===== config.mk =====
export PLATFORM = asap7
export DESIGN_NAME = vr_vc_converter_flat
export DESIGN_NICKNAME = d
export VERILOG_FILES = /design/src/rtl/vr_vc_if.sv /design/src/rtl/vr_vc_converter.sv /design/src/flat_wrapper.sv
export SDC_FILE = /design/constraint.sdc
export NUM_CORES = 1
export LEC_CHECK = 0
export ABC_AREA = 1
export BUFFER_PORTS_ARGS = -buffer_cell BUFx2_ASAP7_75t_R
export CORE_ASPECT_RATIO = 0.8
export CORE_MARGIN = 1.2
export CORE_UTILIZATION = 50
export CORNER = WC
export CTS_CLUSTER_DIAMETER = 8
export DETAILED_ROUTE_END_ITERATION = 10
export PLACE_DENSITY = 0.69
export RECOVER_POWER = 100
export SYNTH_ARGS = -nofsm -noshare
export SYNTH_HDL_FRONTEND = slang
export SYNTH_SLANG_ARGS = --single-unit

===== constraint.sdc =====
# times in ps, capacitances in fF
create_clock -name clk -period 430 [get_ports clk]
set_clock_uncertainty 5 [all_clocks]
set_input_delay 43 -clock clk [delete_from_list [all_inputs] [get_ports clk]]
set_output_delay 43 -clock clk [all_outputs]
set_load 5 [all_outputs]

===== src/rtl/vr_vc_if.sv =====
// vr_vc_if: upstream valid/ready plus downstream valid/credit link
// slave = bridge side, master = producer/consumer side
interface vr_vc_if #(
  parameter int DATA_WIDTH = 8
);
  logic [DATA_WIDTH-1:0] s_data_i;
  logic                  s_valid_i;
  logic                  s_ready_o;
  logic [DATA_WIDTH-1:0] m_data_o;
  logic                  m_valid_o;
  logic                  m_credit_i;
  logic                  credit_err_o;

  modport slave (
    input  s_data_i,
    input  s_valid_i,
    input  m_credit_i,
    output s_ready_o,
    output m_data_o,
    output m_valid_o,
    output credit_err_o
  );

  modport master (
    output s_data_i,
    output s_valid_i,
    output m_credit_i,
    input  s_ready_o,
    input  m_data_o,
    input  m_valid_o,
    input  credit_err_o
  );
endinterface


===== src/rtl/vr_vc_converter.sv =====
// vr_vc_converter: valid/ready to valid/credit bridge
// 2-entry skid FIFO drained against a local downstream credit count
module vr_vc_converter #(
  parameter int DATA_WIDTH = 8,
  parameter int CREDIT_NUM = 2
) (
  input logic      clk,
  input logic      rst_n,
  vr_vc_if.slave   bus
);
  localparam int CW = $clog2(CREDIT_NUM + 1);
  localparam logic [CW-1:0] CMAX = CW'(CREDIT_NUM);

  logic [DATA_WIDTH-1:0] mem [2];
  logic                  wr_ptr;
  logic                  rd_ptr;
  logic [1:0]            occ;
  logic [CW-1:0]         cnt;
  logic                  ready_en;
  logic [DATA_WIDTH-1:0] m_data_q;
  logic                  m_valid_q;
  logic                  err_q;

  logic push;
  logic send;
  logic cr_dec;
  logic cr_inc;
  logic cr_ovf;

  assign bus.s_ready_o    = ready_en && (occ != 2'd2);
  assign bus.m_data_o     = m_data_q;
  assign bus.m_valid_o    = m_valid_q;
  assign bus.credit_err_o = err_q;

  assign push = bus.s_valid_i && bus.s_ready_o;
  assign send = (occ != 2'd0) && (cnt != '0);

  // send and return on the same edge cancel out
  assign cr_dec = send && !bus.m_credit_i;
  assign cr_inc = !send && bus.m_credit_i && (cnt != CMAX);
  assign cr_ovf = !send && bus.m_credit_i && (cnt == CMAX);

  always_ff @(posedge clk or negedge rst_n) begin
    if (!rst_n) begin
      for (int i = 0; i < 2; i++) begin
        mem[i] <= '0;
      end
      wr_ptr    <= 1'b0;
      rd_ptr    <= 1'b0;
      occ       <= 2'd0;
      cnt       <= CMAX;
      ready_en  <= 1'b0;
      m_data_q  <= '0;
      m_valid_q <= 1'b0;
      err_q     <= 1'b0;
    end else begin
      ready_en  <= 1'b1;
      m_valid_q <= send;
      occ       <= occ + {1'b0, push} - {1'b0, send};
      if (push) begin
        mem[wr_ptr] <= bus.s_data_i;
        wr_ptr      <= ~wr_ptr;
      end
      if (send) begin
        m_data_q <= mem[rd_ptr];
        rd_ptr   <= ~rd_ptr;
      end
      unique case (1'b1)
        cr_dec:  cnt   <= cnt - CW'(1);
        cr_inc:  cnt   <= cnt + CW'(1);
        cr_ovf:  err_q <= 1'b1;
        default: ;
      endcase
    end
  end
endmodule


===== src/flat_wrapper.sv =====
// flat-port wrapper written by rule: the top's interface ports become plain ports
module vr_vc_converter_flat 
#(
  parameter int DATA_WIDTH = 8,
  parameter int CREDIT_NUM = 2
)
  (clk, rst_n, bus_s_data_i, bus_s_valid_i, bus_m_credit_i, bus_s_ready_o, bus_m_data_o, bus_m_valid_o, bus_credit_err_o);
  vr_vc_if #(.DATA_WIDTH(DATA_WIDTH)) bus_i ();
  input logic clk;
  input logic rst_n;
  input wire logic [$bits(bus_i.s_data_i)-1:0] bus_s_data_i;
  input wire logic [$bits(bus_i.s_valid_i)-1:0] bus_s_valid_i;
  input wire logic [$bits(bus_i.m_credit_i)-1:0] bus_m_credit_i;
  output wire logic [$bits(bus_i.s_ready_o)-1:0] bus_s_ready_o;
  output wire logic [$bits(bus_i.m_data_o)-1:0] bus_m_data_o;
  output wire logic [$bits(bus_i.m_valid_o)-1:0] bus_m_valid_o;
  output wire logic [$bits(bus_i.credit_err_o)-1:0] bus_credit_err_o;
  assign bus_i.s_data_i = bus_s_data_i;
  assign bus_i.s_valid_i = bus_s_valid_i;
  assign bus_i.m_credit_i = bus_m_credit_i;
  assign bus_s_ready_o = bus_i.s_ready_o;
  assign bus_m_data_o = bus_i.m_data_o;
  assign bus_m_valid_o = bus_i.m_valid_o;
  assign bus_credit_err_o = bus_i.credit_err_o;
  vr_vc_converter #(.DATA_WIDTH(DATA_WIDTH), .CREDIT_NUM(CREDIT_NUM)) u_core (.clk(clk), .rst_n(rst_n), .bus(bus_i));
endmodule

===== asap7_excerpts/config.mk =====
# Excerpt of asap7/config.mk
# A value set with ?= is a default, which the design's own settings replace.
export DONT_USE_CELLS          = *x1p*_ASAP7* *xp*_ASAP7*
export DONT_USE_CELLS          += SDF* ICG*
export IO_PLACER_H             ?= M4
export IO_PLACER_V             ?= M5
export PLACE_DENSITY ?= 0.60
export MIN_ROUTING_LAYER       ?= M2
export MIN_CLK_ROUTING_LAYER   ?= M4
export MAX_ROUTING_LAYER       ?= M7

===== asap7_excerpts/tech.lef =====
# Excerpt of asap7/lef/asap7_tech_1x_201209.lef
LAYER M1
  TYPE ROUTING ;
  DIRECTION VERTICAL ;
  PITCH 0.036 ;
  WIDTH 0.018 ;
END M1
LAYER M2
  TYPE ROUTING ;
  DIRECTION HORIZONTAL ;
  WIDTH 0.018 ;
  PITCH 0.045 0.036 ;
END M2
LAYER M3
  TYPE ROUTING ;
  DIRECTION VERTICAL ;
  PITCH 0.036 ;
  WIDTH 0.018 ;
END M3
LAYER M4
  TYPE ROUTING ;
  DIRECTION HORIZONTAL ;
  PITCH 0.048 ;
  WIDTH 0.024 ;
END M4
LAYER M5
  TYPE ROUTING ;
  DIRECTION VERTICAL ;
  PITCH 0.048 ;
  WIDTH 0.024 ;
END M5
LAYER M6
  TYPE ROUTING ;
  DIRECTION HORIZONTAL ;
  PITCH 0.064 ;
  WIDTH 0.032 ;
END M6
LAYER M7
  TYPE ROUTING ;
  DIRECTION VERTICAL ;
  PITCH 0.064 ;
  WIDTH 0.032 ;
  TYPE ROUTING ;
  DIRECTION VERTICAL ;
END M7
# Excerpt of asap7/lef/asap7sc7p5t_28_R_1x_220121a.lef
SITE asap7sc7p5t
  CLASS CORE ;
  SIZE 0.054 BY 0.270 ;
END asap7sc7p5t

===== asap7_excerpts/setRC.tcl =====
# Excerpt of asap7/setRC.tcl
# kohm/um and fF/um, for estimates until the routed wires are extracted.
set_layer_rc -layer M2 -resistance 4.62311E-02 -capacitance 1.84542E-01
set_layer_rc -layer M3 -resistance 3.63251E-02 -capacitance 1.53955E-01
set_layer_rc -layer M4 -resistance 2.03083E-02 -capacitance 1.89434E-01
set_layer_rc -layer M5 -resistance 1.93005E-02 -capacitance 1.71593E-01
set_layer_rc -layer M6 -resistance 1.18619E-02 -capacitance 1.76146E-01
set_layer_rc -layer M7 -resistance 1.25311E-02 -capacitance 1.47030E-01
set_wire_rc -signal -resistance 3.23151E-02 -capacitance 1.73323E-01
set_wire_rc -clock -resistance 5.13971E-02 -capacitance 1.44549E-01

===== asap7_excerpts/cells.lib =====
/* Excerpt of the cell library that the flow read, with its values unchanged. It holds, for a
   selection of cell families, the type with the most instances after synthesis. It also covers part
   of the worst setup path after layout. Delay tables are given for some arcs of that path, cut to
   the rows and columns near its slews and loads. The other tables are samples, cut to their first
   index points. Units and nominal conditions, the same in each file, are given once. Everything
   else is left out. */
/* asap7/lib/NLDM/asap7sc7p5t_AO_RVT_SS_nldm_211120.lib.gz */
library (asap7sc7p5t_AO_RVT_SS_nldm_211120) {
  delay_model : table_lookup;
  capacitive_load_unit (1,ff);
  leakage_power_unit : "1pW";
  time_unit : "1ps";
  voltage_unit : "1V";
  nom_temperature : 100;
  nom_voltage : 0.63;
  operating_conditions (PVT_0P63V_100C) {
    process : 1;
    temperature : 100;
    voltage : 0.63;
  }
  lu_table_template (delay_template_7x7_x1) {
    variable_1 : input_net_transition;
    variable_2 : total_output_net_capacitance;
  }
  cell (AOI21x1_ASAP7_75t_R) {
    area : 0.11664;
    pin (Y) {
      direction : output;
      function : "(!A1 * !B) + (!A2 * !B)";
      max_capacitance : 23.04;
      timing () {
        related_pin : "A2";
        timing_sense : negative_unate;
        timing_type : combinational;
        cell_fall (delay_template_7x7_x1) {
          index_1 ("20, 40, 80");
          index_2 ("1.44, 2.88, 5.76");
          values ( \
            "18.0327, 24.4116, 37.0325", \
            "22.541, 29.6529, 42.3561", \
            "29.4276, 37.9724, 52.5828" \
          );
        }
      }
    }
    pin (A1) {
      direction : input;
      capacitance : 1.02945;
      rise_capacitance : 1.02081;
      fall_capacitance : 1.02945;
    }
    pin (A2) {
      direction : input;
      capacitance : 0.885352;
      rise_capacitance : 0.885352;
      fall_capacitance : 0.883103;
    }
    pin (B) {
      direction : input;
      capacitance : 1.06635;
      rise_capacitance : 1.06635;
      fall_capacitance : 1.06424;
    }
  }
}
/* asap7/lib/NLDM/asap7sc7p5t_INVBUF_RVT_SS_nldm_220122.lib.gz */
library (asap7sc7p5t_INVBUF_RVT_SS_nldm_211120) {
  lu_table_template (delay_template_7x7_x1) {
    variable_1 : input_net_transition;
    variable_2 : total_output_net_capacitance;
  }
  cell (INVx1_ASAP7_75t_R) {
    area : 0.04374;
    leakage_power () {
      value : 707.158;
    }
    pin (Y) {
      direction : output;
      function : "!A";
      max_capacitance : 46.08;
    }
    pin (A) {
      direction : input;
      capacitance : 0.578766;
      rise_capacitance : 0.578766;
      fall_capacitance : 0.578112;
    }
  }
  cell (INVx3_ASAP7_75t_R) {
    area : 0.0729;
    pin (Y) {
      direction : output;
      function : "!A";
      max_capacitance : 92.16;
      timing () {
        related_pin : "A";
        timing_sense : negative_unate;
        timing_type : combinational;
        cell_rise (delay_template_7x7_x1) {
          index_1 ("40, 80");
          index_2 ("1.44, 2.88");
          values ( \
            "16.6741, 22.0196", \
            "21.7425, 29.1648" \
          );
        }
      }
    }
    pin (A) {
      direction : input;
      capacitance : 1.64217;
      rise_capacitance : 1.64217;
      fall_capacitance : 1.6398;
    }
  }
  cell (INVx5_ASAP7_75t_R) {
    area : 0.10206;
    pin (Y) {
      direction : output;
      function : "!A";
      max_capacitance : 184.32;
      timing () {
        related_pin : "A";
        timing_sense : negative_unate;
        timing_type : combinational;
        cell_fall (delay_template_7x7_x1) {
          index_1 ("80, 160");
          index_2 ("2.88, 5.76");
          values ( \
            "21.3861, 28.4184", \
            "28.6579, 38.5267" \
          );
        }
      }
    }
    pin (A) {
      direction : input;
      capacitance : 2.69779;
      rise_capacitance : 2.69779;
      fall_capacitance : 2.69494;
    }
  }
}
/* asap7/lib/NLDM/asap7sc7p5t_OA_RVT_SS_nldm_211120.lib.gz */
library (asap7sc7p5t_OA_RVT_SS_nldm_211120) {
  lu_table_template (delay_template_7x7_x1) {
    variable_1 : input_net_transition;
    variable_2 : total_output_net_capacitance;
  }
  cell (OAI21x1_ASAP7_75t_R) {
    area : 0.11664;
    leakage_power () {
      value : 1909.21;
    }
    pin (Y) {
      direction : output;
      function : "(!A1 * !A2) + (!B)";
      max_capacitance : 46.08;
      timing () {
        related_pin : "A2";
        timing_sense : negative_unate;
        timing_type : combinational;
        cell_fall (delay_template_7x7_x1) {
          index_1 ("80, 160");
          index_2 ("0.72, 1.44, 2.88");
          values ( \
            "24.6344, 29.6402, 38.1555", \
            "32.2809, 39.1273, 50.472" \
          );
        }
      }
    }
    pin (A1) {
      direction : input;
      capacitance : 1.02824;
      rise_capacitance : 1.02824;
      fall_capacitance : 1.01848;
    }
    pin (A2) {
      direction : input;
      capacitance : 0.874367;
      rise_capacitance : 0.874367;
      fall_capacitance : 0.872499;
    }
    pin (B) {
      direction : input;
      capacitance : 1.16756;
      rise_capacitance : 1.16664;
      fall_capacitance : 1.16756;
    }
  }
}
/* asap7/lib/NLDM/asap7sc7p5t_SEQ_RVT_SS_nldm_220123.lib */
library (asap7sc7p5t_SEQ_RVT_SS_nldm_220123) {
  lu_table_template (delay_template_7x7) {
    variable_1 : input_net_transition;
    variable_2 : total_output_net_capacitance;
  }
  power_lut_template (passive_power_template_7x1) {
    variable_1 : input_transition_time;
  }
  cell (DFFASRHQNx1_ASAP7_75t_R) {
    area : 0.37908;
    leakage_power () {
      value : 4004.39;
    }
    pin (QN) {
      direction : output;
      function : "IQN";
      max_capacitance : 46.08;
      timing () {
        related_pin : "CLK";
        timing_sense : non_unate;
        timing_type : rising_edge;
        cell_fall (delay_template_7x7) {
          index_1 ("40, 80, 160");
          index_2 ("2.88, 5.76");
          values ( \
            "116.347, 136.878", \
            "127.4, 147.952", \
            "143.06, 163.615" \
          );
        }
      }
    }
    pin (CLK) {
      direction : input;
      capacitance : 0.433982;
      rise_capacitance : 0.433982;
      fall_capacitance : 0.433396;
      internal_power () {
        when : "(!D * !RESETN * !SETN * !QN)";
        rise_power (passive_power_template_7x1) {
          index_1 ("5, 10");
          values ( \
            "0.212268, 0.210696" \
          );
        }
      }
    }
    pin (D) {
      direction : input;
      capacitance : 0.527811;
      rise_capacitance : 0.527811;
      fall_capacitance : 0.521693;
    }
    pin (RESETN) {
      direction : input;
      capacitance : 0.704025;
      rise_capacitance : 0.704025;
      fall_capacitance : 0.701066;
    }
    pin (SETN) {
      direction : input;
      capacitance : 1.02641;
      rise_capacitance : 1.02641;
      fall_capacitance : 1.0259;
    }
    ff (IQN,IQNN) {
      clear : "!SETN";
      clocked_on : "CLK";
      next_state : "!D";
      preset : "!RESETN";
    }
  }
}
/* asap7/lib/NLDM/asap7sc7p5t_SIMPLE_RVT_SS_nldm_211120.lib.gz */
library (asap7sc7p5t_SIMPLE_RVT_SS_nldm_211120) {
  lu_table_template (delay_template_7x7_x1) {
    variable_1 : input_net_transition;
    variable_2 : total_output_net_capacitance;
  }
  cell (NAND2x1_ASAP7_75t_R) {
    area : 0.08748;
    leakage_power () {
      value : 1019.9;
    }
    pin (Y) {
      direction : output;
      function : "(!A) + (!B)";
      max_capacitance : 46.08;
      timing () {
        related_pin : "B";
        timing_sense : negative_unate;
        timing_type : combinational;
        cell_rise (delay_template_7x7_x1) {
          index_1 ("10, 20, 40, 80");
          index_2 ("5.76, 11.52, 23.04");
          values ( \
            "46.9443, 83.8282, 157.491", \
            "50.5575, 87.4359, 161.049", \
            "57.8283, 94.6082, 168.332", \
            "72.7843, 109.539, 182.741" \
          );
        }
      }
    }
    pin (A) {
      direction : input;
      capacitance : 0.924899;
      rise_capacitance : 0.924899;
      fall_capacitance : 0.89242;
    }
    pin (B) {
      direction : input;
      capacitance : 0.924444;
      rise_capacitance : 0.924352;
      fall_capacitance : 0.924444;
    }
  }
  cell (NAND2x2_ASAP7_75t_R) {
    area : 0.1458;
    pin (Y) {
      direction : output;
      function : "(!A) + (!B)";
      max_capacitance : 92.16;
      timing () {
        related_pin : "B";
        timing_sense : negative_unate;
        timing_type : combinational;
        cell_rise (delay_template_7x7_x1) {
          index_1 ("20, 40, 80");
          index_2 ("11.52, 23.04");
          values ( \
            "50.7864, 87.796", \
            "58.0699, 95.0399", \
            "73.075, 109.878" \
          );
        }
      }
    }
    pin (A) {
      direction : input;
      capacitance : 1.79122;
      rise_capacitance : 1.79122;
      fall_capacitance : 1.73033;
    }
    pin (B) {
      direction : input;
      capacitance : 1.91095;
      rise_capacitance : 1.91095;
      fall_capacitance : 1.90864;
    }
  }
}

* Word level (Yosys, flattened, before mapping)
Index checks and enable logic that the tools add are counted.
** Storage, ports and cells
- Register bits :: 33
- Bits of input ports :: 12
- Output and inout bits :: 11
- Logic and storage cells :: 44
** Cells by class
- Add/subtract/negate cells :: 4
- Magnitude comparators :: 3
- Equal/unequal tests :: 3
- Mux-type cells :: 7
- Bitwise logic cells :: 4
- Reductions and logical operators :: 13
** Operators by type and width (count)
- 2-to-1 mux 8 bit :: 4
- bitwise mux 16 bit :: 1
- demux 8 bit (select 1 bit) :: 1
- logical AND 1 bit :: 8
- nonzero test 2 bit :: 3
- greater-or-equal comparator 2 bit (second input constant) :: 2
- inequality test 2 bit (second input constant) :: 2
- inverter 1 -> 2 bit :: 2
- one-hot mux 2 bit (2 select lines) :: 1
- adder 2 x 1 -> 2 bit :: 1
- adder 2 x 1 -> 2 bit (second input constant) :: 1
- equality test 2 bit (second input constant) :: 1
- zero test 1 bit :: 2
- less-than comparator 2 x 1 -> 1 bit (second input constant) :: 1
- inverter 1 bit :: 2
- subtractor 2 x 1 -> 2 bit :: 1
- subtractor 2 x 1 -> 2 bit (second input constant) :: 1

* Depth between registers and ports, before layout
- Word-level depth :: 6
- Gate-level depth with buffers :: 6

* Least setup slack after synthesis
OpenSTA, ideal clock, no wires.
- Kind :: register -> register
- Start point :: reg u_core.occ[1]
- End point :: reg u_core.mem[13] (netlist name)
- Library setup time :: 37.6 ps
- Arrival :: 331.9 ps
- Setup slack :: 55.5 ps
- Stages on the path, launching flop included :: 7
- Buffers on the path :: 1
- Path through :: DFFASRHQNx1 > INVx3 > AOI21x1 > NAND2x2 > BUFx6f > OAI21x1 > OAI21x1
** Between the ends
- Cells in the longest elaborated chain, start to end :: 3
** Ends and longest elaborated chain
- start, declared :: line vr_vc_converter.sv:17 : logic [1:0] occ;
- start signal, assigned :: line vr_vc_converter.sv:59 : occ <= occ + {1'b0, push} - {1'b0, send};
- inequality test 2 bit :: line vr_vc_converter.sv:30 : assign bus.s_ready_o = ready_en && (occ != 2'd2);
- logical AND 1 bit :: line vr_vc_converter.sv:30
- via bus_s_ready_o :: line flat_wrapper.sv:14 : output wire logic [$bits(bus_i.s_ready_o)-1:0] bus_s_ready_o;
- logical AND 1 bit :: line vr_vc_converter.sv:35 : assign push = bus.s_valid_i && bus.s_ready_o;
- end signal, assigned by index :: line vr_vc_converter.sv:61 : mem[wr_ptr] <= bus.s_data_i;
- end, declared :: line vr_vc_converter.sv:14 : logic [DATA_WIDTH-1:0] mem [2];
The timed path passes the listed nets, and every way through them passes these cells.
A chain may end at the register's enable or synchronous reset.

* Worst setup path after layout
- Start point :: reg u_core.occ[1]
- End point :: reg u_core.mem[1] (netlist name)
** Between the ends
- Cells in the longest elaborated chain, start to end :: 3
** Ends and longest elaborated chain (line)
- inequality test 2 bit :: vr_vc_converter.sv:30
- logical AND 1 bit :: vr_vc_converter.sv:30
- logical AND 1 bit :: vr_vc_converter.sv:35
No other way between the ends.

* Cells and area after synthesis, for the excerpt's cell types
** Instances and area
- INVx1 :: count 42, area 1.837 µm²
- OAI21x1 :: count 36, area 4.199 µm²
- DFFASRHQNx1 :: count 33, area 12.510 µm²
- NAND2x1 :: count 14, area 1.225 µm²
- NAND2x2 :: count 3, area 0.437 µm²
- AOI21x1 :: count 2, area 0.233 µm²
- INVx5 :: count 1, area 0.102 µm²
- INVx3 :: count 1, area 0.073 µm²
- types not in the excerpt (13) :: count 45, area 4.680 µm²
- total :: count 177, area 25.296 µm²

* Worst setup path after layout, arc by arc
Extracted parasitics: loads include the wires, and delays are computed at the effective capacitance, not at the whole load.
** Start of the path
- Kind :: register -> register
- Clock arrival at the launching flip-flop :: 75.1 ps
** Arc by arc
- DFFASRHQNx1 :: arc CLK->QN, transitions rise->fall, input wire delay 0.0 ps, input slew 46.3 ps, load 4.17 fF, cell delay 127.2 ps
- INVx3 :: arc A->Y, transitions fall->rise, input wire delay 0.3 ps, input slew 74.9 ps, load 2.17 fF, cell delay 24.7 ps
- AOI21x1 :: arc A2->Y, transitions rise->fall, input wire delay 0.1 ps, input slew 30.2 ps, load 2.50 fF, cell delay 25.3 ps
- NAND2x2 :: arc B->Y, transitions fall->rise, input wire delay 0.2 ps, input slew 43.2 ps, load 12.34 fF, cell delay 61.1 ps
- INVx5 :: arc A->Y, transitions rise->fall, input wire delay 1.0 ps, input slew 101.5 ps, load 5.28 fF, cell delay 29.6 ps
- NAND2x1 :: arc B->Y, transitions fall->rise, input wire delay 0.4 ps, input slew 34.0 ps, load 8.61 fF, cell delay 73.5 ps
- OAI21x1 :: arc A2->Y, transitions rise->fall, input wire delay 0.7 ps, input slew 140.6 ps, load 0.58 fF, cell delay 29.2 ps
** At the end point
- Arrival :: 448.2 ps
- Data required time :: 493.1 ps
- Setup slack :: 45.0 ps

==> flow_summary.yaml <==
sta:
  setup_tns_ps: 0
  fin_ws_ps: 45.0
  layout_min_cycle_time_ps: 385
  finalHoldViolCount: 0
  max-slew-margin-rel: 0.427
  final.period_utilization: 0.895
  holdWs_ps: 6.63
  max_freq_mhz: 2600
  setup_viol: 0
  rsz0062_at_grt: "no"
  slew_violations: 0
  worst_pin_slew_ps: 183
place:
  dp_slack_ps: 72.7
  gp_congestion: 0.534
  placedCellCount: 278
  dp_hpwl_um: 293
  port_buffers: 22
worst_setup_path:
  crit_start: "u_core.occ[1]"
  crit_fanout: 11
  start_kind: "flip-flop"
  reg2reg_depth: 6
  crit_path_end_kind: "flip-flop"
  r2r-end: "u_core.mem[1]"
  timing.rr.start: "u_core.occ[1]"
  required_ps: 493
  endpoint: "u_core.mem[1]"
  reg2reg_slack_ps: 45
  path_class: "reg2reg"
  worstPathArrival_ps: 448
cts:
  root_buffer: "BUFx2"
  clkSinkCount: 33
  htreeDepth: 2
  cts_tree: "done"
  cts_buffers: 5
  postCtsSetupBuffers: 0
  hold_buffers: 9
  clock_latency_ps: 76
  clkTransAtPathRegs_ps: 49
  cts.path.max_buffers: 2
  cts_resized: 0
pwr:
  power.total_uw: 396
  powerDensity_mw_per_mm2: 12800
  peakVddDrop_mv: 4.45
  p_leak_nw: 255
floorplanning:
  die_x_um: 10.4
  rows: 23
  placeableCoreArea_um2: 49.0
  start_util: 0.517
  die_y_um: 8.76
  die_area_um2: 90.7
  ios: 23
logic_synthesis:
  synth_xor_area_frac: 0.0254
  synth_top_area_frac: 0.495
  synth_ff_type: "DFFASRHQNx1"
  syn_area_um2: 25.3
  synth-adder-area-share: 0
  avgSynthCellArea_um2: 0.143
  synth_compound_area_frac: 0.252
  ys_types: 21
  synth_comb_area_leader: "compound AO/OA/AOI/OAI gates"
  synth.most_common_cell: "INVx1"
  yosysWarnings: 1
  seq_area_frac_synth: 0.495
  synthCells: 177
  yosys.area_share.simple: 0.124
  synth_common_cells: "INVx1 (42), OAI21x1 (36), DFFASRHQNx1 (33), NAND2x1 (14), AND2x2 (10)"
  yosysTopAreaCell: "DFFASRHQNx1"
  postSynth.asyncResetShare: 1.00
  synth.area.top_cells: "DFFASRHQNx1 (49%), OAI21x1 (17%), INVx1 (7.3%)"
  ys_seq_elements: 33
route:
  drc: 0
  antenna_left: 0
  dr_wl_m4_um: 32
  m3WireLength_um: 164
  via_per_inst: 5.32
  drt_first_pass_iters: 2
  m2_length_um: 155
  drt_wl_total_um: 369
  drtIter0Drc: 8
  highest_layer: "M5"
  vias: 1569
  avgRoutedWirePerCell_um: 1.25
global_routing:
  grt_usage: 0.0565
  grt_pass1_wl_um: 661
  grt_max_degree: 29
  overflow: 0
  grt_pass1_vias: 1549
run:
  max-cap-violations: 0
worst_hold_path:
  hp-class: "in2async"
run_status:
  status: "finished clean"
layout:
  drive_gt1_frac: 0.281
  area_growth_syn_to_layout_pct: 22.5
  fin_nets: 260
  instances_no_fill: 295
  antenna_cells: 0
## final cells by class
| cell class | instances | area, µm² |
|---|---|---|
| timing repair buffer | 35 | 2.62 |
| tap | 46 | 1.34 |
| multi-input combinational | 94 | 10.1 |
| inverter | 45 | 2.07 |
| fill | 274 | 18.0 |
| sequential | 33 | 12.5 |
| tie | 34 | 1.49 |
| clock buffer | 8 | 0.846 |
## flip-flops by register name, indices dropped and copies added, names as in the netlist
signal	cells
u_core.mem	16
u_core.bus.m_data_o	8
u_core.cnt	2
u_core.occ	2
u_core.bus.credit_err_o	1
u_core.bus.m_valid_o	1
u_core.rd_ptr	1
u_core.ready_en	1
u_core.wr_ptr	1
## worst min path at each step
stage	start	to	slack (ps)	cells past startpoint
2_1_floorplan	rst_n	u_core.cnt[1]	-5	0
3_3_place_gp	bus_s_data_i[2]	u_core.mem[10]	77	3
3_5_place_dp	bus_s_data_i[1]	u_core.mem[9]	78	3
4_1_cts	bus_m_credit_i	u_core.cnt[1]	6	4
5_1_grt	bus_m_credit_i	u_core.cnt[1]	5	4
6_report	rst_n	u_core.bus.m_data_o[1]	7	2
## metal layers
metal | global-route usage | vias to the layer above
M5 | 0.0233 | 0
M7 | 0 | -
M6 | 0 | 0
M4 | 0.0263 | 16
M1 | - | 650
M2 | 0.128 | 844
M3 | 0.101 | 59
## kinds of logic after synthesis
family,after synthesis
simple gates,33
xor+xnor,4
buf+inv,49
flops,33
compound gates,57
other cells,1
## cells in the final DEF (no fill, tap or decap)
master       instances
INVx2                1
AND4x1               1
AOI211x1             2
AO21x1               9
INVx3                1
TIEHIx1             34
AND2x2              10
AOI21x1              2
INVx1               42
OAI21x1             36
OA21x2               8
NAND2x2              2
NAND3x1              1
NAND2x1             15
NOR2x1               4
INVx5                1
DFFASRHQNx1         33
BUFx10               2
BUFx6f               1
BUFx2               40
XOR2x2               4
## metrics by stage
step	util	area [µm²]
after global placement	0.604	29.6
after CTS	0.634	31.1
after floorplan	-	26.7
after detailed placement	0.604	29.6
after global routing	0.633	31.0
final	0.633	31.0
## worst max-delay path, cell delays in order, from the launching register on
cell	delay [ps]
DFFASRHQNx1	127
INVx3	25
AOI21x1	25
NAND2x2	61
INVx5	30
NAND2x1	73
OAI21x1	29
## where the power goes
group | internal [mW] | switching (mW)
Combinational | 0.0874 | 0.117
Sequential | 0.121 | 0.0204
Clock | 0.0262 | 0.0232
Total | 0.235 | 0.161
No activity file was read; power rests on OpenSTA's default activity.
